==> config.mk <==
export PLATFORM = asap7
export DESIGN_NAME = board_writer
export DESIGN_NICKNAME = d
export VERILOG_FILES = /design/src/rtl/connect4_pkg.sv /design/src/rtl/board_read_mux.sv /design/src/rtl/board_writer.sv
export SDC_FILE = /design/constraint.sdc
export NUM_CORES = 1
export LEC_CHECK = 0
export BUFFER_PORTS_ARGS = -buffer_cell BUFx4_ASAP7_75t_R
export CELL_PAD_IN_SITES_DETAIL_PLACEMENT = 1
export CELL_PAD_IN_SITES_GLOBAL_PLACEMENT = 1
export CORE_MARGIN = 1
export CORE_UTILIZATION = 46
export CORNER = TC
export DETAILED_ROUTE_END_ITERATION = 6
export MAX_ROUTING_LAYER = M5
export PLACE_DENSITY = 0.79
export SKIP_LAST_GASP = 1
export SYNTH_ARGS = -nofsm -noshare
export SYNTH_HDL_FRONTEND = slang
export SYNTH_SLANG_ARGS = --single-unit
==> constraint.sdc <==
# times in ps, capacitances in fF
create_clock -name clk -period 580 [get_ports clk]
set_clock_uncertainty 5 [all_clocks]
set_input_delay 0 -clock clk [delete_from_list [all_inputs] [get_ports clk]]
set_output_delay 0 -clock clk [all_outputs]
set_load 0.5 [all_outputs]
==> src/rtl/connect4_pkg.sv <==
// Shared Connect-Four definitions: board geometry, cell codes, move status and
// writer FSM states. Imported by the board writer, renderer and win checker.
package connect4_pkg;

    localparam int unsigned ROWS = 6;
    localparam int unsigned COLS = 7;

    typedef enum logic [1:0] {
        EMPTY = 2'd0,
        P1    = 2'd1,
        P2    = 2'd2
    } cell_t;

    typedef enum logic [1:0] {
        OK         = 2'd0,
        COL_FULL   = 2'd1,
        BAD_COL    = 2'd2,
        BAD_PLAYER = 2'd3
    } status_t;

    typedef enum logic [1:0] {
        S_IDLE,
        S_SCAN,
        S_WRITE,
        S_DONE
    } state_t;

    // Bit offset of cell (row, col) in a row-major packed board, 2 bits per cell.
    function automatic int unsigned cell_base(input int unsigned row,
                                              input int unsigned col,
                                              input int unsigned ncols);
        return 2 * (row * ncols + col);
    endfunction

endpackage

==> src/rtl/board_read_mux.sv <==
// Combinational (x, y) read port into the packed board; out-of-range
// coordinates read as an empty cell.
module board_read_mux #(
    parameter int unsigned ROWS = connect4_pkg::ROWS,
    parameter int unsigned COLS = connect4_pkg::COLS
) (
    input  logic [2*ROWS*COLS-1:0] cells,
    input  logic [2:0]             rd_x,
    input  logic [2:0]             rd_y,
    output logic [1:0]             rd_value
);
    import connect4_pkg::*;

    localparam int unsigned IW = $clog2(2 * ROWS * COLS);

    logic [IW-1:0] rd_base;

    always_comb begin
        rd_base  = IW'(cell_base(32'(rd_y), 32'(rd_x), COLS));
        rd_value = EMPTY;
        if (32'(rd_x) < COLS && 32'(rd_y) < ROWS) begin
            rd_value = cells[rd_base +: 2];
        end
    end

endmodule

==> src/rtl/board_writer.sv <==
// Write side of the Connect-Four board: accepts "drop token in column" moves,
// scans the column bottom-up for the landing cell and reports the result.
module board_writer #(
    parameter int unsigned ROWS = connect4_pkg::ROWS,
    parameter int unsigned COLS = connect4_pkg::COLS
) (
    input  logic       clk,
    input  logic       rst,
    input  logic       clear,
    input  logic       move_valid,
    input  logic [2:0] move_col,
    input  logic [1:0] move_player,
    output logic       move_ready,
    output logic       done,
    output logic [1:0] done_status,
    output logic [2:0] done_row,
    output logic       full,
    output logic [5:0] move_count,
    input  logic [2:0] rd_x,
    input  logic [2:0] rd_y,
    output logic [1:0] rd_value
);
    import connect4_pkg::*;

    localparam int unsigned IW          = $clog2(2 * ROWS * COLS);
    localparam logic [5:0]  TOTAL_CELLS = 6'(ROWS * COLS);
    localparam logic [2:0]  BOTTOM_ROW  = 3'(ROWS - 1);

    state_t                  state;
    logic [2*ROWS*COLS-1:0]  cells;
    logic [2:0]              col_q;
    logic [2:0]              row_ptr;
    logic [1:0]              player_q;
    logic [IW-1:0]           scan_base;
    logic [1:0]              scan_cell;

    always_comb begin
        scan_base = IW'(cell_base(32'(row_ptr), 32'(col_q), COLS));
        scan_cell = cells[scan_base +: 2];
    end

    assign full = (move_count == TOTAL_CELLS);

    always_ff @(posedge clk or posedge rst) begin
        if (rst) begin
            state       <= S_IDLE;
            cells       <= '0;
            move_count  <= '0;
            move_ready  <= 1'b1;
            done        <= 1'b0;
            done_status <= OK;
            done_row    <= '0;
            col_q       <= '0;
            row_ptr     <= '0;
            player_q    <= EMPTY;
        end else if (clear) begin
            // Wipe aborts any move in flight: no write and no done pulse.
            state      <= S_IDLE;
            cells      <= '0;
            move_count <= '0;
            move_ready <= 1'b1;
            done       <= 1'b0;
        end else begin
            done <= 1'b0;
            case (state)
                S_IDLE: begin
                    if (move_valid) begin
                        col_q      <= move_col;
                        player_q   <= move_player;
                        move_ready <= 1'b0;
                        if (32'(move_col) >= COLS) begin
                            state       <= S_DONE;
                            done        <= 1'b1;
                            done_status <= BAD_COL;
                            done_row    <= '0;
                        end else if (move_player != P1 && move_player != P2) begin
                            state       <= S_DONE;
                            done        <= 1'b1;
                            done_status <= BAD_PLAYER;
                            done_row    <= '0;
                        end else begin
                            row_ptr <= BOTTOM_ROW;
                            state   <= S_SCAN;
                        end
                    end
                end
                S_SCAN: begin
                    if (scan_cell == EMPTY) begin
                        state <= S_WRITE;
                    end else if (row_ptr == '0) begin
                        state       <= S_DONE;
                        done        <= 1'b1;
                        done_status <= COL_FULL;
                        done_row    <= '0;
                    end else begin
                        row_ptr <= row_ptr - 3'd1;
                    end
                end
                S_WRITE: begin
                    cells[scan_base +: 2] <= player_q;
                    if (move_count != TOTAL_CELLS) begin
                        move_count <= move_count + 6'd1;
                    end
                    state       <= S_DONE;
                    done        <= 1'b1;
                    done_status <= OK;
                    done_row    <= row_ptr;
                end
                S_DONE: begin
                    state      <= S_IDLE;
                    move_ready <= 1'b1;
                end
                default: begin
                    state      <= S_IDLE;
                    move_ready <= 1'b1;
                end
            endcase
        end
    end

    board_read_mux #(
        .ROWS(ROWS),
        .COLS(COLS)
    ) u_read_mux (
        .cells   (cells),
        .rd_x    (rd_x),
        .rd_y    (rd_y),
        .rd_value(rd_value)
    );

endmodule
==> impl_metrics.env, run 1 <==
export IMPL_place_ws_ps=10.7
export IMPL_grt_overflow=0
export IMPL_wirelength_mm=3.39
export IMPL_yosysWarnings=1
export IMPL_final_max_slew_viol_count=0
export IMPL_ioPinCount=31
export IMPL_tns_ps=0
export IMPL_mappedNetlistArea_um2=117
export IMPL_drtIter0Drc=324
export IMPL_placed_cells=1084
export IMPL_route_detailed_wl_per_inst_um=3.02
export IMPL_multiInputGateArea_um2=68.2
export IMPL_ys_ff_latch=107
export IMPL_dominantRegCellSynth="DFFASRHQNx1"
export IMPL_cts_path_max_buffers=2
export IMPL_worstPathMaxFanout=13
export IMPL_r2r_cells=13
export IMPL_p_per_area_nw_per_um2=12000
export IMPL_rsz0062_at_grt="yes"
export IMPL_end_kind="flop"
export IMPL_cts_inserted_buffers=9
export IMPL_wl_m4_um=417
export IMPL_worst_slew_pin_slew_ps=235
export IMPL_path_class="flop to flop"
export IMPL_start_util_pct=46.9
export IMPL_remaining_drc_errors=0
export IMPL_grt_total_usage_pct=16.4
export IMPL_drt_m2_wl_mm=1.23
export IMPL_fin_cells=1124
export IMPL_row_count=58
export IMPL_fmax_ghz=1.75
export IMPL_drive_gt1_share_pct=29.9
export IMPL_top_layer_used="M5"
export IMPL_antenna_cells=0
export IMPL_critPathRequiredTime_ps=629
export IMPL_die_h_um=17.9
export IMPL_p_leak_nw=88.9
export IMPL_syn_inst=879
export IMPL_cp_start_kind="flop"
export IMPL_m3WireLength_mm=1.71
export IMPL_hold_viol_final=1
export IMPL_fin_crit_sh_pct=98.6
export IMPL_final_setup_viol_count=0
export IMPL_via_per_inst=8.56
export IMPL_setup_ws_ps=8.38
export IMPL_clk_pin_slew_ps=30
export IMPL_fin_area_um2=128
export IMPL_grt_start_max_net_pins=108
export IMPL_status="finished, violations left"
export IMPL_grt_first_pass_wirelength_mm=5.01
export IMPL_core_area_um2=249
export IMPL_dr_total_vias=9625
export IMPL_cap_viol_max_count=0
export IMPL_gp_congestion=0.720
export IMPL_io_buffers=30
export IMPL_grt_pass1_vias=8378
export IMPL_final_core_util_pct=51.4
export IMPL_netlist_top_cells_area="DFFASRHQNx1 35%, OA211x2 5.8%, AND2x2 4.8%"
export IMPL_yosysSeqAreaShare_pct=34.8
export IMPL_finalNetCount=1020
export IMPL_reg2reg_slack_ps=8
export IMPL_yosysMostFrequentCell="DFFASRHQNx1"
export IMPL_clock_sinks=107
export IMPL_syn_avg_cell_area_um2=0.133
export IMPL_finalPower_mw=1.53
export IMPL_clock_latency_ps=71
export IMPL_cts_htree_levels=3
export IMPL_cts_tree="built"
export IMPL_violations="hold timing"
export IMPL_async_flop_share_pct=100
export IMPL_ys_types=43
export IMPL_relSlewSlack_pct=26.5
export IMPL_crit_arrival_ps=620
export IMPL_place_hpwl_mm=2.43
export IMPL_die_w_um=17.9
export IMPL_synthTopCellsByCount="107 x DFFASRHQNx1, 64 x AND2x2, 64 x AND3x1"
export IMPL_placed_area_um2=125
export IMPL_drt_pass1_iterations=4
export IMPL_ir_drop_v=0.00415
export IMPL_fill_cells=1744
export IMPL_seq_area_um2=40.6
export IMPL_netlist_area_leader_share_pct=34.8
export IMPL_post_route_min_period_ps=572
export IMPL_cts_root_buffer="BUFx4"
export IMPL_synthToLayoutAreaGrowth_pct=9.75
export IMPL_timing_hold_ws_ps=-2.88
export IMPL_ant_nets=0
export IMPL_synth_area_leader_cell="DFFASRHQNx1"
export IMPL_min_path_type="input port to asynchronous set/reset pin"
export IMPL_dieArea_um2=321
-- where the power goes --
| part | switching, mW | leakage [nW] | internal [mW] |
|---|---|---|---|
| Combinational | 0.720 | 71.4 | 0.498 |
| Sequential | 0.0324 | 15.7 | 0.169 |
| Clock | 0.0727 | 1.82 | 0.0416 |
-- state kept, by name, summed over array words and instances, names as in the netlist --
signal,cells
move_count,6
row_ptr,3
col_q,3
done_status,2
move_ready,1
state,2
cells,84
done,1
player_q,2
done_row,3
-- final cells by class --
class	instances	area share, %
Clock buffer	12	0.992
Clock inverter	4	0.228
Inverter	53	1.86
Multi-Input combinational cell	646	53.3
Sequential cell	107	31.7
Tap cell	116	2.64
Tie cell	107	3.66
Timing Repair Buffer	79	5.56
-- worst paths after layout --
| check | start | end |
|---|---|---|
| min in group clk | move_player[0] | player_q[0]$_DFFE_PP0P_ |
| min reg2reg | move_ready$_DFFE_PP1P_ | move_ready$_DFFE_PP1P_ |
| max reg2reg | row_ptr[1]$_DFFE_PP0P_ | cells[24]$_DFFE_PP0P_ |
| min | rst | move_count[3]$_DFFE_PP0P_ |
| max in group asynchronous | rst | move_ready$_DFFE_PP1P_ |
| max | row_ptr[1]$_DFFE_PP0P_ | cells[24]$_DFFE_PP0P_ |
-- kinds of logic after synthesis --
family	share of synthesized area, %
fa+ha+maj	0.688
other cells	0.0375
buf+inv	6.93
xor+xnor	3.18
simple gates	29.6
flops	34.8
compound gates	24.8
-- timing repair --
item	4_1_cts	5_1_grt
setup buffers	0	0
gates resized for setup	0	2
hold buffers	23	1
hold endpoints to repair	139	1
setup endpoints to repair	0	6
-- worst max-delay path: stages (launching register included) --
cell	delay, ps
DFFASRHQNx1	67
BUFx3	34
NAND2x1	24
XNOR2x2	47
FAx1	42
BUFx3	28
INVx2	17
OR3x1	44
OR3x1	48
XNOR2x2	53
AND3x4	46
AND5x1	52
AND2x2	25
OA21x2	20
-- per-layer routing --
metal | vias to the layer above | global-route usage [%]
M6 | 0 | -
M2 | 5447 | 30.2
M1 | 3363 | -
M4 | 41 | 3.34
M5 | 0 | 1.59
M3 | 774 | 26.0
M7 | - | -
-- cell usage in the layout (no fill, tap or decap), types with 21 or more instances in the layout --
master,synthesis,final
DFFASRHQNx1,107,107
TIEHIx1,1,107
AND2x2,64,64
AND3x1,64,63
NAND2x1,62,61
OA211x2,58,58
AO21x1,58,58
OR3x1,55,55
INVx1,53,50
BUFx4,0,39
OR4x1,34,34
NOR2x1,32,32
OA21x2,27,27
BUFx2,63,26
AO221x1,24,24
BUFx3,4,23
OAI21x1,21,21
Note: power is estimated with default switching activity, not from simulation.
==> run 2, diff against run 1 <==
Settings changed: CORE_UTILIZATION 46 to 47, CTS_BUF_LIST from default to BUFx2_ASAP7_75t_R BUFx4_ASAP7_75t_R BUFx8_ASAP7_75t_R, PLACE_DENSITY 0.79 to 0.87.
==> impl_metrics.env, run 2 (synthesis results as in run 1) <==
export IMPL_status="finished, violations left"
export IMPL_violations="hold timing"
export IMPL_cap_viol_max_count=0
export IMPL_clock_latency_ps=73
export IMPL_fin_crit_sh_pct=97.9
export IMPL_cp_endpoint="cells[6]$_DFFE_PP0P_"
export IMPL_die_w_um=17.7
export IMPL_ioPinCount=31
export IMPL_crit_arrival_ps=617
export IMPL_clock_sinks=107
export IMPL_fmax_ghz=1.76
export IMPL_finalPower_mw=1.58
export IMPL_gp_congestion=0.738
export IMPL_grt_pass1_vias=8575
export IMPL_timing_hold_ws_ps=-3.67
export IMPL_grt_total_usage_pct=16.4
export IMPL_ir_drop_v=0.00567
export IMPL_cp_start_kind="flop"
export IMPL_worstPathMaxFanout=12
export IMPL_wirelength_mm=3.38
export IMPL_final_setup_viol_count=0
export IMPL_r2r_start="row_ptr[1]$_DFFE_PP0P_"
export IMPL_placed_area_um2=124
export IMPL_drtIter0Drc=362
export IMPL_cts_inserted_buffers=9
export IMPL_finalNetCount=1028
export IMPL_reg_top3="cells x84, move_count x6"
export IMPL_start_util_pct=47.4
export IMPL_post_route_min_period_ps=568
export IMPL_drt_pass1_iterations=4
export IMPL_drive_gt1_share_pct=30.4
export IMPL_path_class="flop to flop"
export IMPL_final_cell_mix="107 x DFFASRHQNx1, 107 x TIEHIx1, 64 x AND2x2, 63 x AND3x1, 62 x NAND2x1"
export IMPL_end_kind="flop"
export IMPL_place_hpwl_mm=2.38
export IMPL_clk_pin_slew_ps=34
export IMPL_p_per_area_nw_per_um2=12300
export IMPL_startpoint="row_ptr[1]$_DFFE_PP0P_"
export IMPL_min_path_type="input port to asynchronous set/reset pin"
export IMPL_route_detailed_wl_per_inst_um=2.99
export IMPL_critPathRequiredTime_ps=629
export IMPL_fin_area_um2=129
export IMPL_setup_ws_ps=12.0
export IMPL_rr_endpoint="cells[6]$_DFFE_PP0P_"
export IMPL_p_leak_nw=89.9
export IMPL_ant_nets=0
export IMPL_via_per_inst=8.54
export IMPL_hold_viol_final=1
export IMPL_synthToLayoutAreaGrowth_pct=10.7
export IMPL_reg2reg_slack_ps=12
export IMPL_relSlewSlack_pct=13.1
export IMPL_regMostFlops="cells"
export IMPL_place_ws_ps=5.76
export IMPL_grt_start_max_net_pins=71
export IMPL_core_area_um2=246
export IMPL_grt_first_pass_wirelength_mm=5.02
export IMPL_r2r_cells=13
export IMPL_remaining_drc_errors=0
export IMPL_io_buffers=30
export IMPL_dr_total_vias=9669
export IMPL_grt_overflow=0
export IMPL_tns_ps=0
export IMPL_dieArea_um2=315
export IMPL_antenna_cells=0
export IMPL_largest_reg_flops=84
export IMPL_die_h_um=17.7
export IMPL_cts_tree="built"
export IMPL_cts_root_buffer="BUFx4"
export IMPL_cts_htree_levels=3
export IMPL_worst_slew_pin_slew_ps=278
export IMPL_final_max_slew_viol_count=0
export IMPL_cts_path_max_buffers=2
export IMPL_row_count=58
[run 2: layer usage]
layer / wire length [um] / GRT usage, % / share of wire, %
M7: 0 / - / 0
M3: 1730 / 26.4 / 51
M5: 74 / 2.37 / 2.2
M4: 457 / 3.56 / 14
M2: 1120 / 29.0 / 33
M6: 0 / - / 0
[run 2: per-stage QoR]
step,utilization [%],std cells
finish,52.4,1132
global route,52.4,1132
CTS,52.0,1121
detailed placement,50.4,1079
global placement,50.4,1079
floorplan,-,985
[run 2: worst min path at each step]
stage	start	endpoint	slack [ps]	cells after the start
floorplan	move_col[2]	col_q[2]$_DFFE_PP0P_	6	1
global placement	move_col[0]	col_q[0]$_DFFE_PP0P_	31	2
detailed placement	move_col[0]	col_q[0]$_DFFE_PP0P_	31	2
CTS	move_player[0]	player_q[0]$_DFFE_PP0P_	0.8	5
global route	move_player[1]	player_q[1]$_DFFE_PP0P_	1	5
finish	rst	move_count[4]$_DFFE_PP0P_	-4	4
[run 2: critical path, stage by stage, from the launching register on]
cell,delay (ps)
DFFASRHQNx1,73
BUFx6f,30
NAND2x1,20
XNOR2x2,46
FAx1,47
BUFx8,37
INVx2,20
OR3x1,39
OR3x2,46
XNOR2x2,39
NAND2x1,54
NOR2x1,33
OA33x2,45
INVx1,10
[run 2: power by group]
group / internal (mW) / leakage, nW / switching (mW)
Combinational: 0.537 / 72.5 / 0.728
Sequential: 0.169 / 15.7 / 0.0323
Clock: 0.0361 / 1.84 / 0.0800
[run 2: timing repair]
item | 4_1_cts | 5_1_grt
setup buffers | 0 | 11
setup endpoints to repair | 0 | 26
endpoints found under the hold margin | 101 | 0
hold buffers | 26 | 0
gates resized for setup | 0 | 3
[run 2: area by class of cell]
| class | instances | area (um2) |
|---|---|---|
| multi-input combinational | 646 | 68.2 |
| clock inverter | 6 | 0.991 |
| fill | 1697 | 117 |
| tie | 107 | 4.68 |
| clock buffer | 10 | 0.991 |
| sequential | 107 | 40.6 |
| tap | 116 | 3.38 |
| inverter | 53 | 2.38 |
| timing repair buffer | 87 | 7.87 |
==> run 3, diff against run 2 <==
Settings changed: CTS_CLUSTER_SIZE from default to 14, PLACE_DENSITY 0.87 to 0.88, SYNTH_HIERARCHICAL from default to 1, SYNTH_MINIMUM_KEEP_SIZE from default to 0.
==> impl_metrics.env, run 3 <==
export IMPL_cts_root_buffer="BUFx4"
export IMPL_grt_overflow=0
export IMPL_cts_inserted_buffers=9
export IMPL_cp_start_kind="flop"
export IMPL_ys_types=41
export IMPL_p_per_area_nw_per_um2=12400
export IMPL_mappedNetlistArea_um2=130
export IMPL_synth_area_leader_cell="DFFASRHQNx1"
export IMPL_drtIter0Drc=360
export IMPL_route_detailed_wl_per_inst_um=2.81
export IMPL_final_cell_mix="122 x INVx1, 107 x DFFASRHQNx1, 107 x TIEHIx1, 95 x NAND2x1, 75 x AO21x1"
export IMPL_min_path_type="input port to flop"
export IMPL_finalNetCount=1171
export IMPL_syn_inst=1031
export IMPL_yosysMostFrequentCell="INVx1"
export IMPL_path_class="flop to flop"
export IMPL_r2r_start="row_ptr[0]$_DFFE_PP0P_"
export IMPL_tns_ps=0
export IMPL_grt_first_pass_wirelength_mm=5.44
export IMPL_via_per_inst=8.44
export IMPL_startpoint="row_ptr[0]$_DFFE_PP0P_"
export IMPL_row_count=61
export IMPL_grt_total_usage_pct=16.4
export IMPL_final_setup_viol_count=0
export IMPL_clock_sinks=107
export IMPL_worst_slew_pin_slew_ps=217
export IMPL_post_cts_resized=0
export IMPL_p_leak_nw=103
export IMPL_cts_htree_levels=3
export IMPL_cap_viol_max_count=0
export IMPL_yosysWarnings=33
export IMPL_drt_pass1_iterations=6
export IMPL_start_util_pct=47.6
export IMPL_dieArea_um2=347
export IMPL_reg2reg_slack_ps=21
export IMPL_worstPathMaxFanout=29
export IMPL_crit_arrival_ps=607
export IMPL_dr_total_vias=10801
export IMPL_async_flop_share_pct=100
export IMPL_relSlewSlack_pct=32.3
export IMPL_rsz0062_at_grt="no"
export IMPL_yosysSeqAreaShare_pct=31.2
export IMPL_reg_top3="cells x84, move_count x6"
export IMPL_core_area_um2=273
export IMPL_clk_pin_slew_ps=33
export IMPL_hold_viol_final=0
export IMPL_largest_reg_flops=84
export IMPL_fmax_ghz=1.79
export IMPL_die_w_um=18.6
export IMPL_syn_avg_cell_area_um2=0.126
export IMPL_remaining_drc_errors=0
export IMPL_clock_latency_ps=73
export IMPL_cp_endpoint="done_row[2]$_DFFE_PP0P_"
export IMPL_rr_endpoint="done_row[2]$_DFFE_PP0P_"
export IMPL_ant_nets=0
export IMPL_end_kind="flop"
export IMPL_grt_start_max_net_pins=59
export IMPL_cts_tree="built"
export IMPL_final_common_cell="INVx1"
export IMPL_fin_cells=1280
export IMPL_status="finished, final reports clean"
export IMPL_synthToLayoutAreaGrowth_pct=8.81
export IMPL_r2r_cells=12
export IMPL_die_h_um=18.6
export IMPL_cts_path_max_buffers=2
export IMPL_fin_area_um2=142
export IMPL_placed_area_um2=137
export IMPL_grt_pass1_vias=9605
export IMPL_place_hpwl_mm=2.66
export IMPL_ioPinCount=31
export IMPL_netlist_top_cells_area="DFFASRHQNx1 31%, OA211x2 6.5%, NAND2x1 6.4%"
export IMPL_antenna_cells=0
export IMPL_drive_gt1_share_pct=27.7
export IMPL_ys_ff_latch=107
export IMPL_wirelength_mm=3.60
export IMPL_critPathRequiredTime_ps=628
export IMPL_dominantRegCellSynth="DFFASRHQNx1"
export IMPL_synthTopCellsByCount="123 x INVx1, 107 x DFFASRHQNx1, 95 x NAND2x1"
export IMPL_netlist_area_leader_share_pct=31.2
export IMPL_fin_crit_sh_pct=96.4
export IMPL_io_buffers=30
export IMPL_regMostFlops="cells"
export IMPL_placed_cells=1234
export IMPL_ir_drop_v=0.00893
export IMPL_gp_congestion=0.723
export IMPL_post_route_min_period_ps=559
export IMPL_final_max_slew_viol_count=0
==> run 3: cell count changes in the layout (fill, tap and decap cells not counted), moves of 15 or more <==
cell      before  now
INVx1         50  122
NOR2x1        32   10
AND3x1        63   42
AO21x1        58   75
AOI211x1      11   28
AND4x1        20   35
NAND2x1       62   95
==> run 3: critical path: stages, from the launching register on <==
cell	delay [ps]
DFFASRHQNx1	74
BUFx3	32
OR2x2	28
FAx1	72
BUFx3	61
NAND2x1	15
OA211x2	40
OR4x1	40
AOI211x1	17
OR4x1	26
AOI211x1	49
AO21x1	50
OAI21x1	18
==> run 3: through the flow <==
step	hold slack (ps)	power [mW]	setup slack (ps)	utilization [%]
after floorplan	5.67	1.42	38.4	-
after global placement	30.5	1.58	41.8	50.3
after detailed placement	30.6	1.59	30.1	50.3
after CTS	3.69	1.73	28.0	51.8
after global routing	3.94	1.80	6.97	51.8
final	6.18	1.76	20.8	51.8
==> run 3: kinds of logic (layout without fill, tap and decap cells) <==
kind of cell    after synthesis  after routing  synth area share (%)
flops                       107            107                  31.2
compound gates              299            299                  27.9
fa+ha+maj                     5              5                 0.673
simple gates                393            393                  28.1
other cells                   1            107                0.0336
buf+inv                     200            221                  8.82
xor+xnor                     26             26                  3.24
==> run 3: repair_timing <==
item                      in CTS  in global routing
setup buffers                  0                  0
hold endpoints to repair      95                  0
hold buffers                  30                  0
==> run 3: cell type report <==
| type | instances | area (um2) |
|---|---|---|
| Fill cell | 1920 | 132 |
| Inverter | 124 | 5.47 |
| Tie cell | 107 | 4.68 |
| Clock inverter | 6 | 0.977 |
| Tap cell | 122 | 3.56 |
| Sequential cell | 107 | 40.6 |
| Timing Repair Buffer | 81 | 7.20 |
| Multi-Input combinational cell | 723 | 78.0 |
| Clock buffer | 10 | 1.09 |
==> run 3: worst min-delay path by stage <==
stage,cells past startpoint,end,from
finish,6,row_ptr[1]$_DFFE_PP0P_,move_valid
global placement,2,col_q[2]$_DFFE_PP0P_,move_col[2]
detailed placement,2,col_q[2]$_DFFE_PP0P_,move_col[2]
CTS,6,row_ptr[1]$_DFFE_PP0P_,move_valid
global route,5,state[0]$_DFFE_PP0P_,move_valid
floorplan,1,col_q[2]$_DFFE_PP0P_,move_col[2]
==> run 3: where the power goes <==
group	switching [mW]	leakage, nW	total [mW]	internal, mW
clock	0.0813	1.98	0.121	0.0399
combinational	0.903	85.5	1.44	0.539
sequential	0.0292	15.6	0.197	0.168
==> run 3: per-layer routing <==
layer	global-route usage [%]	routed length (um)	up-vias	part of all wire (%)
M4	2.92	445	61	12
M2	30.0	1270	6057	35
M1	-	-	3825	-
M5	2.23	68	0	1.9
M7	-	0	-	0
M3	26.0	1810	858	50
M6	-	0	0	0
